### src/rtl/muldiv_sequencer.sv
// muldiv_sequencer: iterative radix-2 multiply / restoring divide unit that
// owns the HI/LO register pair. One shift-add or trial-subtract step per clock,
// then a single sign-fix cycle that writes HI/LO and pulses done.
// Build option: define MULDIV_DIVIDE_EN to include DIV/DIVU and divzero;
// without it divide requests are ignored and o_divzero is tied low.
//
// state  | meaning
// S_IDLE | waiting for start; MTHI/MTLO accepted here
// S_RUN  | n iteration steps on the 2n-bit accumulator
// S_FIX  | apply signs, write HI/LO, pulse done
module muldiv_sequencer #(
  parameter int N = 32
) (
  input  logic         i_clk,
  input  logic         i_reset,
  input  logic         i_start,
  input  logic [1:0]   i_op,
  input  logic [N-1:0] i_a,
  input  logic [N-1:0] i_b,
  input  logic         i_mthi,
  input  logic         i_mtlo,
  input  logic [N-1:0] i_wdata,
  output logic         o_busy,
  output logic         o_done,
  output logic         o_divzero,
  output logic [N-1:0] o_hi,
  output logic [N-1:0] o_lo
);
  localparam int CW = (N > 1) ? $clog2(N) : 1;
  localparam logic [CW-1:0] CNT_LAST = CW'(N - 1);

  typedef enum logic [1:0] {S_IDLE, S_RUN, S_FIX} state_t;

  state_t         r_state, w_state_nxt;
  logic [CW-1:0]  r_cnt;
  logic [2*N-1:0] r_acc;
  logic [N-1:0]   r_opnd;
  logic           r_sign_a, r_sign_b;
  logic           r_busy, r_done;
  logic [N-1:0]   r_hi, r_lo;

  logic           w_div_ok, w_accept, w_b_zero;
  logic           w_neg_a, w_neg_b;
  logic [N-1:0]   w_mag_a, w_mag_b;
  logic [N:0]     w_sum;
  logic [2*N-1:0] w_mul_step, w_step, w_prod;
  logic [N-1:0]   w_fix_hi, w_fix_lo;

`ifdef MULDIV_DIVIDE_EN
  logic           r_is_div, r_dz, r_divzero;
  logic [N:0]     w_rem_sh;
  logic           w_ge;
  logic [N-1:0]   w_diff;
  logic [2*N-1:0] w_div_step;

  assign w_div_ok  = 1'b1;
  assign w_b_zero  = i_op[1] && (i_b == '0);
  assign o_divzero = r_divzero;

  // Restoring divide: shift {rem,quot} left, keep the difference if no borrow.
  assign w_rem_sh   = r_acc[2*N-1:N-1];
  assign w_ge       = (w_rem_sh >= {1'b0, r_opnd});
  assign w_diff     = r_acc[2*N-2:N-1] - r_opnd;
  assign w_div_step = {(w_ge ? w_diff : r_acc[2*N-2:N-1]), r_acc[N-2:0], w_ge};
  assign w_step     = r_is_div ? w_div_step : w_mul_step;
`else
  assign w_div_ok  = 1'b0;
  assign w_b_zero  = 1'b0;
  assign o_divzero = 1'b0;
  assign w_step    = w_mul_step;
`endif

  // Divide requests only count when the divide path is built in.
  assign w_accept = (r_state == S_IDLE) && i_start && (w_div_ok || !i_op[1]);

  // Magnitudes only for signed ops; unsigned operands pass straight through.
  assign w_neg_a = i_op[0] & i_a[N-1];
  assign w_neg_b = i_op[0] & i_b[N-1];
  assign w_mag_a = w_neg_a ? -i_a : i_a;
  assign w_mag_b = w_neg_b ? -i_b : i_b;

  // Shift-add multiply: carry out of the upper-half add shifts into the MSB.
  assign w_sum      = {1'b0, r_acc[2*N-1:N]} + {1'b0, r_opnd};
  assign w_mul_step = r_acc[0] ? {w_sum, r_acc[N-1:1]} : {1'b0, r_acc[2*N-1:1]};
  assign w_prod     = (r_sign_a ^ r_sign_b) ? -r_acc : r_acc;

  // State register.
  always_ff @(posedge i_clk) begin
    if (i_reset) r_state <= S_IDLE;
    else         r_state <= w_state_nxt;
  end

  // Next-state decode.
  always_comb begin
    w_state_nxt = r_state;
    unique case (r_state)
      S_IDLE:  if (w_accept) w_state_nxt = w_b_zero ? S_FIX : S_RUN;
      S_RUN:   if (r_cnt == CNT_LAST) w_state_nxt = S_FIX;
      S_FIX:   w_state_nxt = S_IDLE;
      default: w_state_nxt = S_IDLE;
    endcase
  end

  // Sign fix-up and HI/LO selection for the FIX cycle.
  always_comb begin
    w_fix_hi = w_prod[2*N-1:N];
    w_fix_lo = w_prod[N-1:0];
`ifdef MULDIV_DIVIDE_EN
    if (r_dz) begin
      w_fix_hi = r_acc[2*N-1:N];
      w_fix_lo = r_acc[N-1:0];
    end else if (r_is_div) begin
      w_fix_hi = r_sign_a ? -r_acc[2*N-1:N] : r_acc[2*N-1:N];
      w_fix_lo = (r_sign_a ^ r_sign_b) ? -r_acc[N-1:0] : r_acc[N-1:0];
    end
`endif
  end

  // Operand latch on accept, one iteration per RUN cycle.
  always_ff @(posedge i_clk) begin
    if (i_reset) begin
      r_cnt    <= '0;
      r_acc    <= '0;
      r_opnd   <= '0;
      r_sign_a <= 1'b0;
      r_sign_b <= 1'b0;
`ifdef MULDIV_DIVIDE_EN
      r_is_div <= 1'b0;
      r_dz     <= 1'b0;
`endif
    end else if (w_accept) begin
      r_cnt    <= '0;
      r_sign_a <= w_neg_a;
      r_sign_b <= w_neg_b;
`ifdef MULDIV_DIVIDE_EN
      r_is_div <= i_op[1];
      r_dz     <= w_b_zero;
      if (w_b_zero) begin
        // Divide by zero: HI keeps the raw dividend, LO all ones.
        r_acc  <= {i_a, {N{1'b1}}};
        r_opnd <= '0;
      end else if (i_op[1]) begin
        r_acc  <= {{N{1'b0}}, w_mag_a};
        r_opnd <= w_mag_b;
      end else
`endif
      begin
        r_acc  <= {{N{1'b0}}, w_mag_b};
        r_opnd <= w_mag_a;
      end
    end else if (r_state == S_RUN) begin
      r_cnt <= r_cnt + 1'b1;
      r_acc <= w_step;
    end
  end

  // Registered status outputs.
  always_ff @(posedge i_clk) begin
    if (i_reset) begin
      r_busy <= 1'b0;
      r_done <= 1'b0;
`ifdef MULDIV_DIVIDE_EN
      r_divzero <= 1'b0;
`endif
    end else begin
      r_busy <= (w_state_nxt != S_IDLE);
      r_done <= (r_state == S_FIX);
`ifdef MULDIV_DIVIDE_EN
      r_divzero <= (r_state == S_FIX) && r_dz;
`endif
    end
  end

  // HI/LO: result write in FIX, MTHI/MTLO only in IDLE when no start is present.
  always_ff @(posedge i_clk) begin
    if (i_reset) begin
      r_hi <= '0;
      r_lo <= '0;
    end else if (r_state == S_FIX) begin
      r_hi <= w_fix_hi;
      r_lo <= w_fix_lo;
    end else if ((r_state == S_IDLE) && !i_start) begin
      if (i_mthi) r_hi <= i_wdata;
      if (i_mtlo) r_lo <= i_wdata;
    end
  end

  assign o_busy = r_busy;
  assign o_done = r_done;
  assign o_hi   = r_hi;
  assign o_lo   = r_lo;

endmodule

### config.mk
export PLATFORM = asap7
export DESIGN_NAME = muldiv_sequencer
export DESIGN_NICKNAME = d
export VERILOG_FILES = /design/src/rtl/muldiv_sequencer.sv
export SDC_FILE = /design/constraint.sdc
export NUM_CORES = 1
export LEC_CHECK = 0
export BUFFER_PORTS_ARGS = -buffer_cell BUFx2_ASAP7_75t_R
export CELL_PAD_IN_SITES_DETAIL_PLACEMENT = 1
export CELL_PAD_IN_SITES_GLOBAL_PLACEMENT = 2
export CORE_MARGIN = 1
export CORE_UTILIZATION = 42
export CORNER = TC
export CTS_CLUSTER_SIZE = 8
export DETAILED_ROUTE_END_ITERATION = 16
export HOLD_SLACK_MARGIN = 3.0
export PLACE_DENSITY_LB_ADDON = 0.1
export SETUP_SLACK_MARGIN = 20.0
export SYNTH_ARGS = -nofsm -noshare
export SYNTH_HDL_FRONTEND = slang
export SYNTH_SLANG_ARGS = --single-unit
### constraint.sdc
# times in ps, capacitances in fF
create_clock -name i_clk -period 1070 [get_ports i_clk]
set_input_delay 53.5 -clock i_clk [delete_from_list [all_inputs] [get_ports i_clk]]
set_output_delay 53.5 -clock i_clk [all_outputs]
set_load 1 [all_outputs]
==> results.toml, run 1 <==
[outcome]
outcome = "finished, final reports clean"

[run]
maxCapViolations = 0

[logic_synthesis]
synthAdderAreaFrac = 0.0152
synth.distinct_cells = 39
netlist_area_um2 = 212
synth-compound-area-share = 0.288
ys_seq_area_frac = 0.235
synth_area_per_cell_um2 = 0.122
yosysWarnings = 1
synth_comb_area_leader = "compound AO/OA/AOI/OAI gates"
synth-simple-area-share = 0.249
syn_inst = 1737
ys_ff_latch = 171
synth_top_cell_by_area = "DFFHQNx1"
synth_area_leaders = "DFFHQNx1 24%, XNOR2x2 8.1%, OA211x2 6.0%"
synthFlopType = "DFFHQNx1"
synth.top_cell.area_share = 0.235
synthXorXnorAreaFrac = 0.136
syn-num-nets = 1841
async_flop_share = 0

[clock_network]
ctsLongestPathBuffers = 2
cts_buffers = 17
cts_resized = 0
htreeDepth = 4
cts.clk_slew.worst_paths_ps = 15
cts_sinks = 171
clk_latency_ps = 92
cts_tree = "done"
root_buffer = "BUFx8"

[die]
row_count = 82
die_area_um2 = 598
ios = 170
core-area_um2 = 496
start_util = 0.427
die_h_um = 24.5
die_x_um = 24.5

[final_layout]
n_fill_cell = 3238
final_net_count = 1894
diodes = 0
drive_gt1_frac = 0.446
multi_input_area_um2 = 146
register_area_um2 = 49.9
areaGrowthSynthToFinish_pct = 7.92

[route]
wl_m4_um = 395
wire_per_inst_um = 3.04
firstDrtPassIters = 4
vias = 16533
route.m3.wl_mm = 2.79
viasPerCell = 8.41
wirelength_mm = 5.97
drtIter0Drc = 264
drc_errors = 0
m2_length_mm = 2.66
postRouteAntennaNets = 0

[worst_setup_path]
worstPathMaxFanout = 50
crit_arrival_ps = 566
worstPathRequired_ps = 1145
endpoint_kind = "register"
max_stage_delay_ps = 95
path_delay_family = "buffers and inverters"
startpoint_type = "register"
critical_path_class = "register to register"
r2r_start = "r_state[1]$_SDFF_PP0_"
path_cells = "INVx1 > OR4x1 > BUFx3 > BUFx3 > OR3x1 > OA211x2"
cp_common_cell = "BUFx3"
crit_buf_inv = 3
critPathSlowestCell = "DFFHQNx1"
worstSetupStartpoint = "r_state[1]$_SDFF_PP0_"
ff2ff_setup_slack_ps = 578

[global_route]
overflow = 0
grt.total_usage = 0.120
grt_pass1_vias = 14967
grt_max_degree = 67
grt_pass1_wl_mm = 8.75

[sta]
fin_crit_ps = 492
fin_worst_skew_ps = 17.0
setup_viol = 0
drv_slew = 0
grt_setup_unrepaired = "no"
setup-tns-final_ps = 0
max_slew_margin = 0.189
hold_viol = 0
setup_ws_ps = 578
tightest_slew_ps = 260
period_share = 0.459
timing.fmax_mhz = 2030

[placement]
port_buffers = 168
gp_congestion = 0.606
hpwl_mm = 4.55
post-place-ws_ps = 577

[min_path]
min-delay-start = "i_wdata[16]"
min_path_type = "input pin to register"

[power_and_ir_drop]
leakage_nw = 204
power_density_nw_per_um2 = 2870
ir_worst_vdd_mv = 1.35
[sequential cells by signal, summed over array words and instances, names as in the netlist]
signal	cells
r_sign_b	1
r_cnt	5
r_opnd	32
o_busy	1
r_acc	64
r_sign_a	1
o_lo	32
r_state	2
o_hi	32
o_done	1
[layer usage]
| layer | share of wire | up-vias | track usage |
|---|---|---|---|
| M1 | - | 6271 | - |
| M2 | 0.44 | 9429 | 0.298 |
| M3 | 0.47 | 708 | 0.230 |
| M4 | 0.066 | 125 | 0.0312 |
| M5 | 0.023 | 0 | 0.0232 |
| M6 | 0 | 0 | 0 |
| M7 | 0 | - | 0 |
[repair_timing]
action                    in CTS  in global routing
setup buffers                  0                  0
hold buffers                   9                  2
hold endpoints to repair       9                  2
[cell families (layout without fill, tap and decap cells)]
kind of cell / count (synthesis) / after routing
and+or+nand+nor: 571 / 571
other: 1 / 1
adders and majority gates: 24 / 24
xor gates and xnor gates: 179 / 179
DFF: 171 / 171
buffers and inverters: 266 / 332
AOI/OAI and AO/OA: 525 / 525
[final timing paths]
check                           endpoint  depth (start not counted)
setup / recovery  r_opnd[9]$_SDFFE_PP0P_                          6
hold / removal     o_lo[16]$_SDFFE_PP0P_                          4
setup reg to reg  r_opnd[9]$_SDFFE_PP0P_                          6
hold reg to reg    o_lo[12]$_SDFFE_PP0P_                          1
[where the power goes]
group | switching, W | internal, W
clock network | 0.0000969 | 0.000146
logic | 0.0000858 | 0.0000993
registers | 0.0000213 | 0.000207
[through the flow]
step           hold slack, ps  instance area, µm²  total power [W]  utilization  std cells
2_1_floorplan            56.4                 212         0.000383            -       1737
3_3_place_gp             58.4                 218         0.000416        0.440       1924
3_5_place_dp             58.0                 218         0.000418        0.440       1924
4_1_cts                  4.35                 228         0.000658        0.460       1965
5_1_grt                  6.83                 229         0.000674        0.461       1967
6_report                 8.30                 229         0.000656        0.461       1967
[cells in the final DEF (no fill, tap or decap), types with 7 or more instances in the layout]
cell,netlist,routed
AND2x2,96,96
AND3x1,78,78
AND4x1,57,57
AND5x1,16,16
AO21x1,139,139
AO221x1,24,24
AO32x1,7,7
AOI211x1,30,30
AOI21x1,32,32
BUFx16f,0,16
BUFx2,156,180
BUFx3,0,11
DFFHQNx1,171,171
INVx1,110,109
MAJx2,23,23
NAND2x1,119,119
NOR2x1,54,54
OA211x2,109,109
OA21x2,103,103
OA222x2,7,7
OA22x2,14,14
OAI21x1,33,33
OR2x2,40,40
OR3x1,62,62
OR4x1,30,30
OR5x1,8,8
XNOR2x2,107,107
XOR2x2,71,71
[layout make-up]
type / instances / area share
multi-input combinational: 1299 / 0.637
sequential: 171 / 0.218
timing repair buffer: 190 / 0.0613
clock buffer: 22 / 0.0302
inverter: 110 / 0.0211
tap: 164 / 0.0209
clock inverter: 10 / 0.0107
tie: 1 / 0.000191
[worst register-to-register path: stages, from the launching register on]
cell and delay (ps):
DFFHQNx1 95, INVx1 95, OR4x1 65, BUFx3 41
BUFx3 56, OR3x1 100, OA211x2 36
[synthesized netlist by cell type, types with 14 or more instances]
library cell  number
OAI21x1           33
DFFHQNx1         171
AND3x1            78
XNOR2x2          107
AO221x1           24
AND5x1            16
BUFx2            156
OA211x2          109
AND2x2            96
INVx1            110
OR4x1             30
NAND2x1          119
MAJx2             23
OA21x2           103
OR2x2             40
XOR2x2            71
AOI21x1           32
AOI211x1          30
AND4x1            57
AO21x1           139
OA22x2            14
NOR2x1            54
OR3x1             62
Note: power is estimated with default switching activity, not from simulation.
==> inputs of run 2 (changes only) <==
--- a/config.mk
+++ b/config.mk
@@ -5,11 +5,12 @@
 export SDC_FILE = /design/constraint.sdc
 export NUM_CORES = 1
 export LEC_CHECK = 0
+export ABC_AREA = 1
 export BUFFER_PORTS_ARGS = -buffer_cell BUFx2_ASAP7_75t_R
 export CELL_PAD_IN_SITES_DETAIL_PLACEMENT = 1
 export CELL_PAD_IN_SITES_GLOBAL_PLACEMENT = 2
 export CORE_MARGIN = 1
-export CORE_UTILIZATION = 42
+export CORE_UTILIZATION = 35
 export CORNER = TC
 export CTS_CLUSTER_SIZE = 8
 export DETAILED_ROUTE_END_ITERATION = 16
==> constraint.sdc (replaced) <==
# times in ps, capacitances in fF
create_clock -name i_clk -period 430 [get_ports i_clk]
set_input_delay 21.5 -clock i_clk [delete_from_list [all_inputs] [get_ports i_clk]]
set_output_delay 21.5 -clock i_clk [all_outputs]
set_load 1 [all_outputs]
==> run 2 against run 1 <==
Compared with the run above:
- maximum frequency is 29% higher
- sequential power is 140% higher
- non-clock buffer count is 260 higher
- die area is 28% higher
- critical path type unchanged
- clock power is 130% higher
- clock skew is 0.28 ps higher
- setup slack worse by 530 ps
- register-to-register slack worse by 530 ps
- power is 140% higher
==> results.toml, run 2 <==
[worst_setup_path]
critical_path_class = "register to register"
endpoint_kind = "register"
worstPathRequired_ps = 502
cp-endpoint = "r_acc[32]$_SDFFE_PP0P_"
crit_arrival_ps = 454
max_stage_delay_ps = 80
r2r_start = "r_state[1]$_SDFF_PP0_"
startpoint_type = "register"
worstPathMaxFanout = 26
cp.depth = 8
critPathSlowestCell = "DFFHQNx1"
ff2ff_setup_slack_ps = 48
path_cells = "INVx1 > NOR2x1 > BUFx3 > INVx1 > AO21x1 > AO21x1 > OA21x2 > NOR2x1"
worstSetupStartpoint = "r_state[1]$_SDFF_PP0_"
reg2regPathDepth = 8
r2r_end = "r_acc[32]$_SDFFE_PP0P_"
crit_buf_inv = 3
path_delay_family = "buffers and inverters"

[route]
wire_per_inst_um = 2.58
drc_errors = 0
wl_m4_um = 292
vias = 18920
m2_length_mm = 3.24
drtIter0Drc = 261
viasPerCell = 7.05
postRouteAntennaNets = 0
route.m3.wl_mm = 3.27
wirelength_mm = 6.91
firstDrtPassIters = 4

[logic_synthesis]
synth.top_cell.area_share = 0.216
synth_area_per_cell_um2 = 0.110
synth_most_common_cell = "INVx1"
syn-num-nets = 2191
netlist_area_um2 = 230
synthTopCellsByCount = "302 x INVx1, 273 x AO21x1, 235 x AOI21x1, 187 x NAND2x1, 171 x DFFHQNx1"
ys_ff_latch = 171
synthFlopType = "DFFHQNx1"
ys_seq_area_frac = 0.216
async_flop_share = 0
synth.distinct_cells = 40
synth_top_cell_by_area = "DFFHQNx1"
synth_area_leaders = "DFFHQNx1 22%, AOI21x1 12%, AO21x1 10%"
syn_inst = 2087
yosysWarnings = 1

[final_layout]
register_area_um2 = 49.9
n_fill_cell = 4455
largest_reg_flops = 64
drive_gt1_frac = 0.332
final_common_cell = "BUFx2"
top_register = "r_acc"
final_net_count = 2539
areaGrowthSynthToFinish_pct = 17.4
diodes = 0
final_cell_mix = "408 x BUFx2, 298 x INVx1, 273 x AO21x1, 235 x AOI21x1, 187 x NAND2x1"
multi_input_area_um2 = 158
utilization = 0.416

[global_route]
grt.total_usage = 0.110
grt_pass1_wl_mm = 10.5
grt_max_degree = 87
grt_pass1_vias = 18255
overflow = 0

[power_and_ir_drop]
finalPower_w = 0.00155
power_density_nw_per_um2 = 5740
ir_worst_vdd_mv = 3.56
leakage_nw = 241

[clock_network]
root_buffer = "BUFx8"
cts_sinks = 171
ctsLongestPathBuffers = 2
cts_resized = 0
cts_buffers = 17
clk_latency_ps = 92
cts.clk_slew.worst_paths_ps = 15
cts_tree = "done"
htreeDepth = 4

[sta]
fin_worst_skew_ps = 17.3
timing.fmax_mhz = 2610
max_slew_margin = 0.0187
setup_viol = 0
hold_viol = 0
period_share = 0.889
setup-tns-final_ps = 0
tightest_slew_ps = 314
drv_slew = 0
fin_crit_ps = 382
grt_setup_unrepaired = "no"
hold_ws_ps = 5.27

[die]
die_h_um = 27.7
row_count = 94
ios = 170
die_x_um = 27.7
core-area_um2 = 650
die_area_um2 = 765
start_util = 0.355

[run]
maxCapViolations = 0

[placement]
port_buffers = 168
gp_congestion = 0.576
hpwl_mm = 5.52

[outcome]
outcome = "finished, final reports clean"

[min_path]
min_path_type = "input pin to register"
run 2: cell types whose count changed in the layout (fill, tap and decap cells not counted), moves of 109 or more:
cell / previous run / this run
BUFx2: 180 / 408
NOR2x1: 54 / 167
AO21x1: 139 / 273
OAI21x1: 33 / 142
INVx1: 109 / 298
AOI21x1: 32 / 235
run 2: tightest hold or removal path, cell delays in order:
cell     delay (ps)
BUFx3            34
AO21x1           24
BUFx2            17
AOI21x1           7
run 2: cells by family (layout without fill, tap and decap cells):
family | Yosys count | count (layout) | share of synthesized area
AOI/OAI and AO/OA | 792 | 792 | 0.368
xor gates and xnor gates | 110 | 110 | 0.0766
and+or+nand+nor | 586 | 586 | 0.239
buffers and inverters | 426 | 787 | 0.0987
DFF | 171 | 171 | 0.216
adders and majority gates | 1 | 1 | 0.000886
other | 1 | 1 | 0.000190
run 2: metal layers:
metal  GRT usage  share of wire
M2         0.283           0.47
M4        0.0187          0.042
M6             0              0
M7             0              0
M3         0.214           0.47
M5        0.0182          0.016
run 2: power by group:
group,switching [W],internal (W),total (W),leakage [nW]
combinational,0.000243,0.000206,0.000449,192
sequential,0.0000406,0.000511,0.000552,38.2
clock,0.000249,0.000303,0.000552,11.1
total,0.000533,0.00102,0.00155,241
run 2: worst min path at each step:
stage	startpoint	end	slack, ps	depth (start not counted)
4_1_cts	i_b[30]	r_acc[30]$_SDFFE_PP0P_	3	5
6_report	i_reset	r_opnd[0]$_SDFFE_PP0P_	5	4
3_3_place_gp	i_a[27]	r_opnd[27]$_SDFFE_PP0P_	52	3
3_5_place_dp	i_a[28]	r_opnd[28]$_SDFFE_PP0P_	52	3
5_1_grt	i_a[18]	r_opnd[18]$_SDFFE_PP0P_	3	5
2_1_floorplan	i_op[0]	r_sign_a$_SDFFE_PP0P_	29	2
run 2: cell type report:
cell class | count | area share
inverters | 305 | 0.0498
tie cells | 1 | 0.000162
well taps | 236 | 0.0254
clock buffers | 19 | 0.0208
clock inverters | 13 | 0.0114
multi-input cells | 1489 | 0.583
repair buffers | 450 | 0.125
flip-flops and latches | 171 | 0.184
run 2: metrics by stage:
stage                     instance area, µm²  setup WS [ps]  cells
after floorplan                          230           92.6   2087
after global placement                   244           41.1   2409
after detailed placement                 244           38.4   2409
after CTS                                270           38.8   2678
after global routing                     271           34.0   2684
final                                    271           47.6   2684
run 2: timing repair:
action                     CTS  global route
setup buffers                0             2
hold endpoints to repair   129             4
hold buffers               237             4
setup endpoints to repair    0             1
==> inputs of run 3 (changes only) <==
--- a/config.mk
+++ b/config.mk
@@ -6,17 +6,18 @@
 export NUM_CORES = 1
 export LEC_CHECK = 0
 export ABC_AREA = 1
-export BUFFER_PORTS_ARGS = -buffer_cell BUFx2_ASAP7_75t_R
 export CELL_PAD_IN_SITES_DETAIL_PLACEMENT = 1
 export CELL_PAD_IN_SITES_GLOBAL_PLACEMENT = 2
 export CORE_MARGIN = 1
-export CORE_UTILIZATION = 35
+export CORE_UTILIZATION = 37
 export CORNER = TC
-export CTS_CLUSTER_SIZE = 8
+export CTS_CLUSTER_SIZE = 16
 export DETAILED_ROUTE_END_ITERATION = 16
+export DONT_BUFFER_PORTS = 1
 export HOLD_SLACK_MARGIN = 3.0
 export PLACE_DENSITY_LB_ADDON = 0.1
 export SETUP_SLACK_MARGIN = 20.0
+export SKIP_CTS_REPAIR_TIMING = 1
 export SYNTH_ARGS = -nofsm -noshare
 export SYNTH_HDL_FRONTEND = slang
 export SYNTH_SLANG_ARGS = --single-unit
==> run 3 against run 2 <==
Compared with the run above:
- power increased by 2.9%
- wire length increased by 2.4%
- sequential cell count is the same
- first-iteration DRC count is 13% higher
- setup slack lost 14 ps
- non-clock buffer count fell by 19
- core utilization increased by 1.8 points
- largest cell class unchanged
- largest power group is now the clock network
- highest routed layer unchanged
==> results.toml, run 3 (synthesized netlist as in run 2, its figures left out) <==
[power_and_ir_drop]
p_clk_frac = 0.374
finalPower_w = 0.00160
pwr-share-seq = 0.345
comb_power_share = 0.281
ir_worst_vdd_mv = 3.62
p_int_w = 0.00105
leakage_nw = 243
p_sw_w = 0.000543
power_density_nw_per_um2 = 5940
p_sw_frac = 0.340

[clock_network]
cts_tree = "done"
clk_latency_ps = 85
htreeDepth = 4
cts_buffers = 17
root_buffer = "BUFx8"
ctsLongestPathBuffers = 2
cts_sinks = 171
cts.clk_slew.worst_paths_ps = 17

[sta]
fin_worst_skew_ps = 10.5
max_slew_margin = 0.403
fin_crit_ps = 396
hold_viol = 0
drv_slew = 0
grt_setup_unrepaired = "no"
period_share = 0.922
setup_viol = 0
hold_ws_ps = 5.62
tightest_slew_ps = 191
timing.fmax_mhz = 2520
setup-tns-final_ps = 0

[worst_setup_path]
startpoint_type = "register"
cp_common_cell = "BUFx2"
crit_arrival_ps = 466
max_stage_delay_ps = 82
worstSetupStartpoint = "r_state[1]$_SDFF_PP0_"
worstPathMaxFanout = 11
endpoint_kind = "register"
r2r_start = "r_state[1]$_SDFF_PP0_"
path_cells = "AND3x1 > NOR2x1 > INVx1 > OA21x2 > OAI21x1 > BUFx2 > AOI21x1 > BUFx2"
critical_path_class = "register to register"
critPathSlowestCell = "DFFHQNx1"
worstPathRequired_ps = 500

[outcome]
outcome = "finished, final reports clean"

[global_route]
grt_pass1_vias = 16133
grt.total_usage = 0.110
grt_pass1_wl_mm = 9.86
overflow = 0
grt_max_degree = 117

[route]
route.m3.wl_mm = 3.33
m2_length_mm = 3.18
drtIter0Drc = 294
firstDrtPassIters = 4
wl_m4_um = 426
vias = 19104
viasPerCell = 7.31
postRouteAntennaNets = 0
drc_errors = 0
wirelength_mm = 7.08
wire_per_inst_um = 2.71

[die]
die_h_um = 27.0
start_util = 0.373
die_x_um = 27.0
ios = 170
core-area_um2 = 618
row_count = 92
die_area_um2 = 726

[placement]
gp_congestion = 0.575
placedCellCount = 2196
port_buffers = 0
hpwl_mm = 5.43

[min_path]
min-delay-start = "i_a[30]"
min_path_type = "input pin to register"

[final_layout]
final_net_count = 2520
largest_reg_flops = 64
stdcell_count = 2613
top_register = "r_acc"
areaGrowthSynthToFinish_pct = 16.7
diodes = 0
final_common_cell = "BUFx2"
drive_gt1_frac = 0.326
final_cell_mix = "383 x BUFx2, 298 x INVx1, 273 x AO21x1, 235 x AOI21x1, 187 x NAND2x1"

[run]
maxCapViolations = 0
[run 3: per-layer routing]
layer / part of all wire / vias to the layer above / track usage
M1: - / 7497 / -
M2: 0.45 / 10770 / 0.284
M3: 0.47 / 699 / 0.203
M4: 0.060 / 138 / 0.0321
M5: 0.019 / 0 / 0.0193
M6: 0 / 0 / 0
M7: 0 / - / 0
[run 3: stage by stage]
| step | setup slack, ps | utilization | instance area, µm² |
|---|---|---|---|
| after detailed placement | 58.1 | 0.373 | 231 |
| after CTS | 56.4 | 0.389 | 241 |
| final | 33.5 | 0.435 | 269 |
| after global routing | 26.0 | 0.435 | 269 |
| after floorplan | 92.6 | - | 230 |
| after global placement | 59.9 | 0.373 | 231 |
[run 3: worst max-delay path, delay by kind of cell (launching register included)]
kind,cells,cell delay (ps)
AND/OR/NAND/NOR,2,125
buffers and inverters,3,112
flip-flops,1,82
AO/OA/AOI/OAI,3,58
[run 3: final timing paths]
path	cells past startpoint	slack, ps	endpoint
min reg2reg	1	62	o_lo[4]$_SDFFE_PP0P_
max reg2reg	8	34	r_acc[17]$_SDFFE_PP0P_
max	8	34	r_acc[17]$_SDFFE_PP0P_
min	6	6	r_opnd[31]$_SDFFE_PP0P_
[run 3: power by group through the flow]
stage                     combinational, W  sequential (W)  clock (W)
final                             0.000449        0.000551   0.000598
after CTS                         0.000368        0.000551   0.000604
after floorplan                   0.000339        0.000553          0
after global placement            0.000365        0.000565          0
after detailed placement          0.000367        0.000565          0
after global routing              0.000471        0.000552   0.000620
[run 3: layout make-up]
type                       instances  area (µm²)
clock buffer                      19        6.18
clock inverter                    13        3.60
multi-input combinational       1489         158
tie                                1      0.0437
inverter                         305        13.5
timing repair buffer             431        32.6
sequential                       171        49.9
tap                              184        5.37
fill                            4253         349
